<file path="src/rtl/branch_sequencer.sv">
// rtl/branch_sequencer.sv - multi-cycle branch controller between decode and fetch
// Owns the fetch PC, carry flag, redirect/flush sequencing and link write strobe.
module branch_sequencer #(
  parameter int unsigned              ADDR_W       = 32,
  parameter logic [ADDR_W-1:0]        RESET_PC     = '0,
  parameter int unsigned              PC_INC       = 4,
  parameter int unsigned              FLUSH_CYCLES = 2
) (
  input  logic              clk,
  input  logic              rst_n,
  input  logic              br_valid,
  output logic              br_ready,
  input  logic [2:0]        br_cond,
  input  logic [ADDR_W-1:0] br_target,
  input  logic [ADDR_W-1:0] br_pc,
  input  logic              br_link,
  input  logic [31:0]       alu_result,
  input  logic              alu_valid,
  input  logic              carry_we,
  input  logic              alu_carry,
  input  logic              pc_advance,
  output logic [ADDR_W-1:0] pc,
  output logic              stall,
  output logic              flush,
  output logic              redirect,
  output logic              link_we,
  output logic [ADDR_W-1:0] link_addr,
  output logic              resolve_valid,
  output logic              resolve_taken,
  output logic              carry_q
);

  localparam int CW = (FLUSH_CYCLES > 1) ? $clog2(FLUSH_CYCLES) : 1;
  localparam logic [ADDR_W-1:0] PC_STEP = ADDR_W'(PC_INC);

  typedef enum logic [1:0] {S_IDLE, S_EVAL, S_REDIRECT, S_FLUSH} state_t;

  state_t            r_state;
  logic [2:0]        r_cond;
  logic [ADDR_W-1:0] r_target;
  logic [ADDR_W-1:0] r_pc;
  logic [ADDR_W-1:0] r_link_addr;
  logic              r_link;
  logic              r_carry;
  logic              r_resolve_nt;
  logic [CW-1:0]     r_cnt;
  logic              w_taken;

  // Condition uses the carry flag as it stood before this edge.
  always_comb begin
    w_taken = 1'b0;
    case (r_cond)
      3'b010:  w_taken = alu_result[31];
      3'b011:  w_taken = (alu_result == 32'd0);
      3'b100:  w_taken = (alu_result != 32'd0);
      3'b101:  w_taken = r_carry;
      3'b110:  w_taken = ~r_carry;
      default: w_taken = 1'b0;
    endcase
  end

  always_ff @(posedge clk or negedge rst_n) begin
    if (!rst_n) begin
      r_state      <= S_IDLE;
      r_cond       <= 3'b000;
      r_target     <= '0;
      r_pc         <= RESET_PC;
      r_link_addr  <= '0;
      r_link       <= 1'b0;
      r_carry      <= 1'b0;
      r_resolve_nt <= 1'b0;
      r_cnt        <= '0;
    end else begin
      r_resolve_nt <= 1'b0;
      if (carry_we) r_carry <= alu_carry;
      case (r_state)
        S_IDLE: begin
          if (pc_advance) r_pc <= r_pc + PC_STEP;
          if (br_valid) begin
            r_cond      <= br_cond;
            r_target    <= br_target & ~ADDR_W'(3);
            r_link      <= br_link;
            r_link_addr <= br_pc + PC_STEP;
            case (br_cond)
              3'b000, 3'b111: r_resolve_nt <= 1'b1;
              3'b001:         r_state      <= S_REDIRECT;
              default:        r_state      <= S_EVAL;
            endcase
          end
        end
        S_EVAL: begin
          if (alu_valid) begin
            if (w_taken) begin
              r_state <= S_REDIRECT;
            end else begin
              r_state      <= S_IDLE;
              r_resolve_nt <= 1'b1;
            end
          end
        end
        S_REDIRECT: begin
          r_pc <= r_target;
          if (FLUSH_CYCLES > 1) begin
            r_state <= S_FLUSH;
            r_cnt   <= CW'(FLUSH_CYCLES - 2);
          end else begin
            r_state <= S_IDLE;
          end
        end
        S_FLUSH: begin
          if (r_cnt == '0) r_state <= S_IDLE;
          else             r_cnt   <= r_cnt - 1'b1;
        end
        default: r_state <= S_IDLE;
      endcase
    end
  end

  assign br_ready      = (r_state == S_IDLE);
  assign stall         = (r_state != S_IDLE);
  assign redirect      = (r_state == S_REDIRECT);
  assign flush         = (r_state == S_REDIRECT) || (r_state == S_FLUSH);
  assign resolve_valid = r_resolve_nt || (r_state == S_REDIRECT);
  assign resolve_taken = (r_state == S_REDIRECT);
  assign link_we       = (r_state == S_REDIRECT) && r_link;
  assign link_addr     = r_link_addr;
  assign pc            = r_pc;
  assign carry_q       = r_carry;

endmodule
</file>
<file path="config.mk">
export PLATFORM = ihp-sg13g2
export DESIGN_NAME = branch_sequencer
export DESIGN_NICKNAME = d
export VERILOG_FILES = /design/src/rtl/branch_sequencer.sv
export SDC_FILE = /design/constraint.sdc
export NUM_CORES = 1
export LEC_CHECK = 0
export ABC_AREA = 1
export CAP_MARGIN = 0
export CORE_MARGIN = 35
export CORE_UTILIZATION = 45
export CTS_BUF_LIST = sg13g2_buf_16
export DETAILED_ROUTE_END_ITERATION = 8
export DONT_BUFFER_PORTS = 1
export PLACE_DENSITY = 0.74
export RECOVER_POWER = 25
export SYNTH_ARGS = -nofsm -noshare
export SYNTH_HDL_FRONTEND = slang
export SYNTH_SLANG_ARGS = --single-unit
</file>
<file path="constraint.sdc">
create_clock -name clk -period 8.4 [get_ports clk]
set_clock_uncertainty 0.2 [all_clocks]
set_input_delay 2.1 -clock clk [delete_from_list [all_inputs] [get_ports clk]]
set_output_delay 2.1 -clock clk [all_outputs]
set_load 0.05 [all_outputs]
</file>
==> results of run 1 <==
-- registers in the layout (all words and copies together) (netlist names) --
name and flops:
r_target 30, pc 30, carry_q 1, r_cond 3
r_resolve_nt 1, link_addr 32, r_state 2, r_link 1
-- per-stage QoR --
stage	util [%]	area, sq um	cells	power (W)
final	51.4	9860	559	0.00209
after floorplan	-	9010	526	0.00153
after global placement	47.0	9030	530	0.00164
after detailed placement	47.0	9030	530	0.00166
after CTS	51.4	9860	559	0.00211
after global routing	51.4	9860	559	0.00218
-- cells in the final DEF (no fill, tap or decap), drive strengths merged --
| master | instances |
|---|---|
| nand4 | 14 |
| buf | 44 |
| nor2 | 42 |
| a21o | 2 |
| dfrbpq | 100 |
| xor2 | 2 |
| a22oi | 29 |
| nand2b | 12 |
| nand2 | 58 |
| a21oi | 25 |
| mux2 | 34 |
| inv | 69 |
| nand3b | 1 |
| nand3 | 22 |
| or4 | 1 |
| tielo | 2 |
| o21ai | 43 |
| nor2b | 4 |
| xnor2 | 23 |
| nor3 | 22 |
| nor4 | 10 |
-- path summary, 6_finish.rpt --
path                                              to  slack, ps  depth (start not counted)
max                                          link_we       3680                          4
min                           r_state[1]$_DFFE_PN0P_        100                          1
max reg2reg                       pc[30]$_DFFE_PN0P_       5030                         22
min reg2reg                   r_state[1]$_DFFE_PN0P_        100                          1
max in group asynchronous   link_addr[6]$_DFFE_PN0P_       6060                          0
min in group asynchronous  link_addr[23]$_DFFE_PN0P_       1800                          0
-- worst max-delay path, delay by kind of cell (launching register included) --
family	cells	cell delay (ps)
buf+inv	2	500
flops	1	380
simple gates	2	1330
-- routing by layer --
metal   track usage (%)  part of all wire [%]  vias up
Metal1                -                     -     1934
Metal2             15.0                    51     1797
Metal3             10.8                    47       93
Metal4                0                   2.3        0
Metal5                0                     0        -
-- power by group --
part	internal [W]	switching [W]
sequential	0.000953	0.000353
clock	0.000296	0.000143
combinational	0.000154	0.000193
total	0.00140	0.000688
-- cells by family (layout without fill, tap and decap cells) --
| family | Yosys count | count (layout) | synth area share [%] |
|---|---|---|---|
| AOI/OAI and AO/OA | 99 | 99 | 10.6 |
| xor gates and xnor gates | 25 | 25 | 4.03 |
| and+or+nand+nor | 186 | 186 | 18.5 |
| other | 1 | 2 | 0.0806 |
| buffers and inverters | 80 | 113 | 5.52 |
| DFF | 100 | 100 | 54.4 |
| muxes | 34 | 34 | 6.85 |
-- cell type report --
type | count | area (sq um)
clock buffers | 17 | 771
clock inverters | 12 | 65.3
fillers | 1020 | 9340
inverters | 57 | 316
multi-input cells | 344 | 3600
flip-flops and latches | 100 | 4900
tie cells | 2 | 14.5
repair buffers | 27 | 196
==> out/metrics.csv, run 1 <==
stage,metric,value,unit
hold_path,worst_hold_start,r_state[0]$_DFFE_PN0P_,
clocking,post_cts_resize_count,0,
drt,metal4_routed_wl,492,microns
sta,fin_worst_hold_slack,97.9,ps
synth,synth_top_cells_by_area,"dfrbpq_1 54%, mux2_1 6.9%, o21ai_1 4.3%, nand2_1 4.2%, xnor2_1 3.7%",
global_routing,grt_start_max_net_pins,101,
worst_setup_path,critical_path.cell_chain,"inv_1, nor2_1, inv_1, nor2b_1",
worst_setup_path,worstSetupEndpointType,primary output,
floorplan,core_area,19200,sq um
sta,finalHoldViolCount,0,
synth,netlist.area_leader.share,54.4,%
sta,period_share,56.2,%
global_routing,overflow,0,
clocking,post_cts.repair.setup_buffers,0,
finish,nets,656,
clocking,cts-buffers-inserted,17,
clocking,cts.sink_count,100,
floorplan,die_outline_area,44700,sq um
floorplan,tap-cell-count,0,
clocking,tritoncts_clock_tree,done,
worst_setup_path,critical_path_arrival,2420,ps
floorplan,num_io_pins,179,
drt,wl,21600,microns
finish,antenna_cells_inserted,0,
synth,synth_seq_area_share,54.4,%
drt,drtAntennaViolNets,0,
global_routing,first_pass_grt_wire_length,31400,microns
drt,metal2Wirelength,10900,microns
finish,layout-drive-gt1-share,6.98,%
clocking,clockBufferDepth,2,
worst_setup_path,timing.critical_path.slowest_cell_delay,860,ps
power,power.static_leakage,651,nW
sta,max_slew_margin,54.7,%
drt,routed-via-count,3824,
sta,timing.setup.tns,0,ps
clocking,ctsHoldBuffers,0,
synth,synthesis.yosys.warnings,1,
placement,gp_routability_congestion,0.585,
sta,final_period_minus_worst_setup_slack,4720,ps
floorplan,initial_util,46.9,%
run,max_cap_viol_count,0,
synth,post_synthesis_cell_type_count,27,
clocking,cts_max_level,4,
sta,layout_setup_ws,3680,ps
run_status,run_status,"finished, violations left",
drt,remaining_drc_errors,0,
floorplan,die_width,211,microns
power,vdd_drop_max,0.00153,V
sta,setup_repair_after_global_routing_missed_its_margin,false,
drt,metal3WireLength,10200,microns
run_status,failing_checks,max-fanout violations,
drt,route.detailed.wl_per_inst,38.7,microns
synth,synth.cells.most_frequent,"100 x dfrbpq_1, 56 x inv_1, 52 x nand2_1, 43 x o21ai_1, 36 x nor2_1",
finish,areaGrowthSynthToFinish,9.53,%
power,cellPowerDensity,212,nW/um^2
floorplan,fp.dieH,211,microns
worst_setup_path,cp.required,6100,ps
clocking,worst_skew_pair.late_latency,220,ps
hold_path,holdCritPathClass,reg -> reg,
worst_setup_path,critical-path-slowest-cell,nor2_1,
sta,finalSetupViolCount,0,
worst_setup_path,critPathKind,reg -> out,
drt,vias_per_cell,6.84,
sta,number_of_max_fanout_violations_in_the_final_report,1,
placement,port-buffer-count,0,
placement,place.detailed.hpwl,17700,microns
synth,yosys.area.top_type,dfrbpq_1,
sta,maxSlewViolCount,0,
drt,dr.first_iter.drc_count,191,
global_routing,number_of_antenna_violations_at_the_first_check_in_global_routing,0,
synth,avgSynthCellArea,17.2,sq um
floorplan,rows,36,
worst_setup_path,critPathLaunch,r_state[1]$_DFFE_PN0P_,
synth,synth_area,9000,sq um
global_routing,first_global_vias,3855,
sta,fmax,212,MHz
synth,syn-instance-count,525,
worst_setup_path,cell_seen_most_often_among_critical_path_stages,inv_1,
synth,count_leader_synth,dfrbpq_1,
worst_setup_path,worstPathMaxFanout,6,
clocking,ctsRootBufferMaster,buf_16,
worst_setup_path,start_kind,register,
synth,ys_dominant_reg_cell,dfrbpq_1,
sta,tightest_slew,1140,ps
clocking,worst_setup_hold_path_clk_slew,20,ps
placement,placement.setup.worst_slack,3680,ps
global_routing,grt_use_total,6.34,%
synth,ys_seq_elements,100,
worst_setup_path,startpoint_of_the_most_critical_register_to_register_path,pc[2]$_DFFE_PN0P_,
drt,drtPass1Iterations,4,
(Power assumes the default switching activity.)
==> run 2: changes to the inputs <==
- PLACE_DENSITY: 0.74 -> 0.76
- clock period: 8.4 -> 3.8 ns (I/O delays scaled with it)
==> run 2 against run 1 <==
The flow still finishes with violations (max-fanout violations). Largest cell class unchanged. Count of clock-buffer cells in the layout did not move. Wire length rose by 1.8%. Largest power group unchanged. Utilization fell by 0.075 points. Via count rose by 0.58%. Combinational power rose by 120%. Global-route usage rose by 0.088 points. Critical endpoint is now link_addr[30]$_DFFE_PN0P_. Hold slack improved by 12 ps. Critical path type is now in -> reg.
==> out/metrics.csv, run 2 (synthesized netlist as in run 1, its figures left out) <==
stage,metric,value,unit,change
clocking,cts.sink_count,100,,unchanged
sta,tightest_slew,583,ps,-552 ps
clocking,ctsHoldBuffers,0,,unchanged
floorplan,rows,36,,unchanged
drt,routed-via-count,3846,,+0.58%
power,cellPowerDensity,468,nW/um^2,+120%
worst_setup_path,timing.critical_path.slowest_cell_delay,250,ps,-610 ps
drt,metal2Wirelength,10700,microns,-2.6%
sta,finalSetupViolCount,0,,unchanged
sta,period_share,89.2,%,
worst_setup_path,ff2ff_path_depth,22,,unchanged
hold_path,holdCritPathClass,reg -> reg,,
floorplan,num_io_pins,179,,unchanged
finish,flip_flop_count_of_the_largest_register_all_copies_and_words_added,32,,unchanged
clocking,post_cts.repair.setup_buffers,0,,unchanged
floorplan,fp.dieH,211,microns,unchanged
power,sequentialPowerShare,62.4,%,about the same
hold_path,hold_depth,1,,unchanged
sta,maxSlewViolCount,0,,unchanged
sta,number_of_max_fanout_violations_in_the_final_report,1,,unchanged
power,power.share.switching,32.8,%,-0.10 points
finish,most_frequent_cells_in_the_layout,"100 x dfrbpq_1, 68 x inv_1, 52 x nand2_1",,
sta,final_period_minus_worst_setup_slack,3390,ps,
global_routing,overflow,0,,unchanged
global_routing,number_of_antenna_violations_at_the_first_check_in_global_routing,0,,unchanged
sta,fin_worst_hold_slack,110,ps,+11.8 ps
worst_setup_path,cp.required,3690,ps,-2410 ps
worst_setup_path,critPathKind,in -> reg,,
floorplan,die_outline_area,44700,sq um,unchanged
drt,drtPass1Iterations,6,,+2
placement,place.detailed.hpwl,18000,microns,+2.2%
run,max_cap_viol_count,0,,unchanged
run_status,run_status,"finished, violations left",,
finish,mostFrequentLayoutCell,dfrbpq_1,,
sta,finalHoldViolCount,0,,unchanged
placement,placement.setup.worst_slack,250,ps,-3430 ps
clocking,worst_skew_pair.late_latency,220,ps,about the same
power,clock_power_share,21.1,%,about the same
worst_setup_path,critical_path.cell_chain,"nand3_1, nor3_2, nand4_1, nor3_2, nand4_1, nor3_2, nand4_1, nor3_2, nand4_1, nor3_2, nand4_1, nand2_1, nand2_1, nand2_1",,
drt,route.detailed.wl_per_inst,39.5,microns,+2.1%
drt,remaining_drc_errors,0,,unchanged
run_status,failing_checks,max-fanout violations,,
finish,antenna_cells_inserted,0,,unchanged
power,power.static_leakage,649,nW,-0.40%
global_routing,grt_start_max_net_pins,101,,unchanged
sta,timing.setup.tns,0,ps,unchanged
clocking,ctsRootBufferMaster,buf_16,,
finish,areaGrowthSynthToFinish,9.37,%,
worst_setup_path,critical-path-slowest-cell,nand4_1,,
worst_setup_path,worstPathMaxFanout,5,,-1
floorplan,tap-cell-count,0,,unchanged
worst_setup_path,critical_path_arrival,3280,ps,+860 ps
placement,placement_stage_cell_area,9010,sq um,-0.16%
clocking,post_cts_resize_count,0,,unchanged
power,net-switching-power,0.00151,W,+120%
sta,max_slew_margin,76.8,%,+22 points
drt,wl,22000,microns,+1.8%
worst_setup_path,r2r_end,pc[30]$_DFFE_PN0P_,,
finish,layout-drive-gt1-share,7.00,%,+0.025 points
global_routing,grt_use_total,6.43,%,+0.088 points
power,pwr-share-comb,16.6,%,about the same
placement,gp_routability_congestion,0.584,,-0.24%
clocking,cts-buffers-inserted,17,,unchanged
floorplan,core_area,19200,sq um,unchanged
power,internal-power,0.00310,W,+120%
finish,post-route-cell-area,9850,sq um,-0.15%
drt,drtAntennaViolNets,0,,unchanged
clocking,clockBufferDepth,2,,unchanged
worst_setup_path,worstSetupEndpointType,register,,
sta,setup_repair_after_global_routing_missed_its_margin,false,,
drt,vias_per_cell,6.90,,+0.94%
worst_setup_path,rrSetupSlack,460,ps,-4570 ps
drt,metal3WireLength,10300,microns,+0.91%
clocking,worst_setup_hold_path_clk_slew,30,ps,about the same
drt,metal4_routed_wl,1010,microns,+100%
clocking,cts_max_level,4,,unchanged
global_routing,first_global_vias,3843,,-0.31%
floorplan,initial_util,46.9,%,unchanged
worst_setup_path,start_kind,input port,,
floorplan,die_width,211,microns,unchanged
clocking,tritoncts_clock_tree,done,,
hold_path,worst_hold_start,r_state[0]$_DFFE_PN0P_,,
hold_path,hold-path-endpoint,r_state[1]$_DFFE_PN0P_,,
global_routing,first_pass_grt_wire_length,31500,microns,+0.44%
drt,dr.first_iter.drc_count,255,,+34%
sta,layout_setup_ws,409,ps,-3270 ps
finish,nets,654,,-0.30%
sta,fmax,295,MHz,
placement,port-buffer-count,0,,unchanged
worst_setup_path,startpoint_of_the_most_critical_register_to_register_path,pc[3]$_DFFE_PN0P_,,
power,vdd_drop_max,0.00589,V,+280%
-- run 2: cell count changes in the layout (fill, tap and decap cells not counted), sizes merged --
cell,delta
buf,-2
-- run 2: worst max-delay path by stage --
stage                            startpoint                         to  slack (ps)  cells past startpoint
after detailed placement           br_pc[2]  link_addr[28]$_DFFE_PN0P_         250                     14
after global placement             br_pc[4]  link_addr[30]$_DFFE_PN0P_         410                     14
after global routing               br_pc[2]  link_addr[30]$_DFFE_PN0P_         110                     15
after CTS                 pc[2]$_DFFE_PN0P_         pc[30]$_DFFE_PN0P_         470                     22
after floorplan                    br_pc[4]  link_addr[30]$_DFFE_PN0P_         660                     14
final                              br_pc[4]  link_addr[30]$_DFFE_PN0P_         410                     14
-- run 2: layer usage --
layer | global-route usage (%) | vias to the layer above | share of wire [%]
Metal4 | 0.625 | 4 | 4.6
Metal1 | - | 1917 | -
Metal3 | 10.7 | 120 | 47
Metal5 | 0 | - | 0.28
Metal2 | 14.9 | 1805 | 48
-- run 2: per-stage QoR --
stage                     power (W)  utilization [%]  std cells
after floorplan             0.00338                -        526
after global placement      0.00362             46.9        528
after detailed placement    0.00367             46.9        528
after CTS                   0.00466             51.3        557
after global routing        0.00481             51.3        557
final                       0.00461             51.3        557
-- run 2: power by group through the flow --
| stage | Sequential [W] | Clock, W | Combinational, W |
|---|---|---|---|
| 2_1_floorplan | 0.00275 | 0 | 0.000626 |
| 3_3_place_gp | 0.00290 | 0 | 0.000722 |
| 3_5_place_dp | 0.00290 | 0 | 0.000768 |
| 4_1_cts | 0.00290 | 0.000992 | 0.000763 |
| 5_1_grt | 0.00294 | 0.00103 | 0.000844 |
| 6_report | 0.00288 | 0.000972 | 0.000764 |
-- run 2: final cells by class --
| type | count | area (sq um) |
|---|---|---|
| multi-input combinational | 344 | 3600 |
| sequential | 100 | 4900 |
| clock inverter | 12 | 65.3 |
| clock buffer | 17 | 771 |
| inverter | 57 | 316 |
| fill | 1035 | 9360 |
| timing repair buffer | 25 | 181 |
| tie | 2 | 14.5 |
-- run 2: worst max-delay path, delay by kind of cell --
family,cells,cell delay (ps)
simple gates,14,2330
==> run 3: changes to the inputs <==
--- a/config.mk
+++ b/config.mk
@@ -11,4 +11,5 @@
 export CORE_UTILIZATION = 45
 export CTS_BUF_LIST = sg13g2_buf_16
+export CTS_CLUSTER_SIZE = 6
 export DETAILED_ROUTE_END_ITERATION = 8
 export DONT_BUFFER_PORTS = 1
==> constraint.sdc (replaced) <==
create_clock -name clk -period 3.8 [get_ports clk]
set_clock_uncertainty 0.2 [all_clocks]
set_input_delay 0.19 -clock clk [delete_from_list [all_inputs] [get_ports clk]]
set_output_delay 0.19 -clock clk [all_outputs]
set_load 0.05 [all_outputs]
==> run 3 against run 2 <==
The flow still finishes with violations (max-fanout violations). Clock power is 0.4% higher. Critical path depth is 2 higher. Count of clock-buffer cells in the layout stayed put. Die area stayed put. Cell area is 14% higher. Fmax is 1.3% lower. Sequential share of layout area is 6.1 points lower. Flip-flop and latch count stayed put. Utilization is 7.1 points higher. Largest cell class unchanged.
==> out/metrics.csv, run 3 (synthesized netlist as in run 1, its figures left out) <==
stage,metric,value,unit,change
sta,timing.setup.tns,0,ps,unchanged
finish,multiInputGateArea,3600,sq um,unchanged
run,max_cap_viol_count,0,,unchanged
drt,drtPass1Iterations,4,,-2
clocking,post_cts_resize_count,0,,unchanged
run_status,run_status,"finished, violations left",,
finish,layout.area.seq,4900,sq um,unchanged
clocking,tritoncts_clock_tree,done,,
placement,place.detailed.hpwl,17500,microns,-2.9%
sta,max_slew_margin,76.7,%,-0.094 points
clocking,clockBufferDepth,2,,unchanged
finish,areaGrowthSynthToFinish,24.6,%,
global_routing,overflow,0,,unchanged
floorplan,tap-cell-count,0,,unchanged
global_routing,grt_start_max_net_pins,60,,-41%
sta,period_share,90.4,%,+1.1 points
global_routing,grt_use_total,6.98,%,+0.55 points
floorplan,num_io_pins,179,,unchanged
worst_setup_path,start_kind,input port,,
sta,finalHoldViolCount,0,,unchanged
sta,setup_repair_after_global_routing_missed_its_margin,false,,
finish,fillerInstances,917,,-11%
drt,routed-via-count,4392,,+14%
worst_setup_path,critPathLaunch,br_pc[4],,
sta,finalSetupViolCount,0,,unchanged
worst_setup_path,worstSetupEndpointType,register,,
floorplan,die_width,211,microns,unchanged
finish,layout-drive-gt1-share,5.99,%,-1.0 points
finish,antenna_cells_inserted,0,,unchanged
floorplan,fp.dieH,211,microns,unchanged
power,power.static_leakage,598,nW,-7.8%
sta,maxSlewViolCount,0,,unchanged
drt,route.detailed.wl_per_inst,38.3,microns,-2.9%
floorplan,initial_util,46.9,%,unchanged
worst_setup_path,ff2ff_path_depth,22,,unchanged
floorplan,rows,36,,unchanged
placement,gp_routability_congestion,0.582,,-0.26%
finish,nets,748,,+14%
finish,flip_flop_count_of_the_largest_register_all_copies_and_words_added,32,,unchanged
finish,post-route-cell-area,11200,sq um,+14%
clocking,ctsRootBufferMaster,buf_16,,
global_routing,first_global_vias,4265,,+11%
global_routing,first_pass_grt_wire_length,34400,microns,+9.1%
drt,remaining_drc_errors,0,,unchanged
worst_setup_path,crit_path_end,link_addr[29]$_DFFE_PN0P_,,
clocking,cts.sink_count,100,,unchanged
drt,dr.first_iter.drc_count,433,,+70%
sta,fmax,291,MHz,-1.3%
finish,most_frequent_cells_in_the_layout,"100 x dfrbpq_1, 76 x dlygate4sd3_1, 68 x inv_1",,
drt,vias_per_cell,6.75,,-2.3%
sta,final_period_minus_worst_setup_slack,3430,ps,+43.6 ps
clocking,worst_setup_hold_path_clk_slew,30,ps,about the same
worst_setup_path,worstPathMaxFanout,5,,unchanged
global_routing,number_of_antenna_violations_at_the_first_check_in_global_routing,0,,unchanged
floorplan,die_outline_area,44700,sq um,unchanged
placement,port-buffer-count,0,,unchanged
worst_setup_path,critical_path_arrival,3330,ps,+50 ps
placement,placement_stage_cell_area,9020,sq um,about the same
hold_path,holdCritPathClass,in -> reg,,
worst_setup_path,r2r_end,pc[30]$_DFFE_PN0P_,,
finish,mostFrequentLayoutCell,dfrbpq_1,,
worst_setup_path,critPathKind,in -> reg,,
worst_setup_path,rrSetupSlack,450,ps,about the same
floorplan,core_area,19200,sq um,unchanged
sta,tightest_slew,585,ps,+2.37 ps
worst_setup_path,startpoint_of_the_most_critical_register_to_register_path,pc[2]$_DFFE_PN0P_,,
power,vdd_drop_max,0.00604,V,+2.6%
power,cellPowerDensity,420,nW/um^2,-10%
clocking,cts-buffers-inserted,17,,unchanged
drt,wl,25000,microns,+13%
sta,number_of_max_fanout_violations_in_the_final_report,1,,unchanged
clocking,cts_max_level,4,,unchanged
clocking,worst_skew_pair.late_latency,220,ps,about the same
run_status,failing_checks,max-fanout violations,,
worst_setup_path,cp.required,3690,ps,about the same
drt,drtAntennaViolNets,0,,unchanged
[run 3: cell types whose count changed in the layout (fill, tap and decap cells not counted)]
cell | before | now
dlygate4sd3_1 | 0 | 76
buf_1 | 25 | 43
[run 3: worst min path at each step]
stage / from / to / slack, ps / cells past startpoint
2_1_floorplan: carry_we / carry_q$_DFFE_PN0P_ / 70 / 1
3_3_place_gp: carry_we / carry_q$_DFFE_PN0P_ / 80 / 1
3_5_place_dp: carry_we / carry_q$_DFFE_PN0P_ / 80 / 1
4_1_cts: br_pc[6] / link_addr[9]$_DFFE_PN0P_ / 4 / 4
5_1_grt: br_pc[22] / link_addr[23]$_DFFE_PN0P_ / 10 / 3
6_report: br_pc[6] / link_addr[9]$_DFFE_PN0P_ / 20 / 4
[run 3: metrics by stage]
stage | hold slack (ps) | instances | power [W] | setup WS (ps) | util, %
CTS | 3.60 | 634 | 0.00473 | 448 | 57.8
global route | 12.4 | 651 | 0.00490 | 131 | 58.4
finish | 18.3 | 651 | 0.00471 | 366 | 58.4
floorplan | 70.9 | 526 | 0.00338 | 1050 | -
global placement | 75.8 | 529 | 0.00363 | 713 | 47.0
detailed placement | 80.0 | 529 | 0.00367 | 534 | 47.0
[run 3: report_power, final]
| part | internal [W] | switching [W] |
|---|---|---|
| logic | 0.000386 | 0.000456 |
| clock network | 0.000655 | 0.000321 |
| registers | 0.00211 | 0.000786 |
[run 3: cell type report]
cell class                 instances  share of cell area (%)
clock buffer                      17                    6.87
clock inverter                    12                   0.582
inverter                          57                    2.81
multi-input combinational        344                    32.1
sequential                       100                    43.7
tie                                2                   0.129
timing repair buffer             119                    13.8
[run 3: repair_timing]
action	in CTS	in global routing
hold endpoints to repair	128	0
hold buffers	76	0
endpoints found under the setup margin	0	0
setup buffers	0	0
[run 3: critical path: stages]
cell           delay [ps]
nand3_1               130
nor3_2                150
nand4_1               210
nor3_2                200
nand4_1               290
nor3_2                210
nand4_1               250
nor3_2                180
nand4_1               250
nor3_2                220
nand3_1               150
nand2_1                50
dlygate4sd3_1         370
nand3_1                60
dlygate4sd3_1         390
nand2_1                30
[run 3: per-layer routing]
| metal | track usage (%) | up-vias | wire length [microns] | share of wire [%] |
|---|---|---|---|---|
| Metal4 | 0.548 | 4 | 1190 | 4.7 |
| Metal5 | 0 | - | 63 | 0.25 |
| Metal3 | 11.4 | 190 | 11300 | 45 |
| Metal2 | 16.5 | 2094 | 12400 | 50 |
| Metal1 | - | 2104 | - | - |
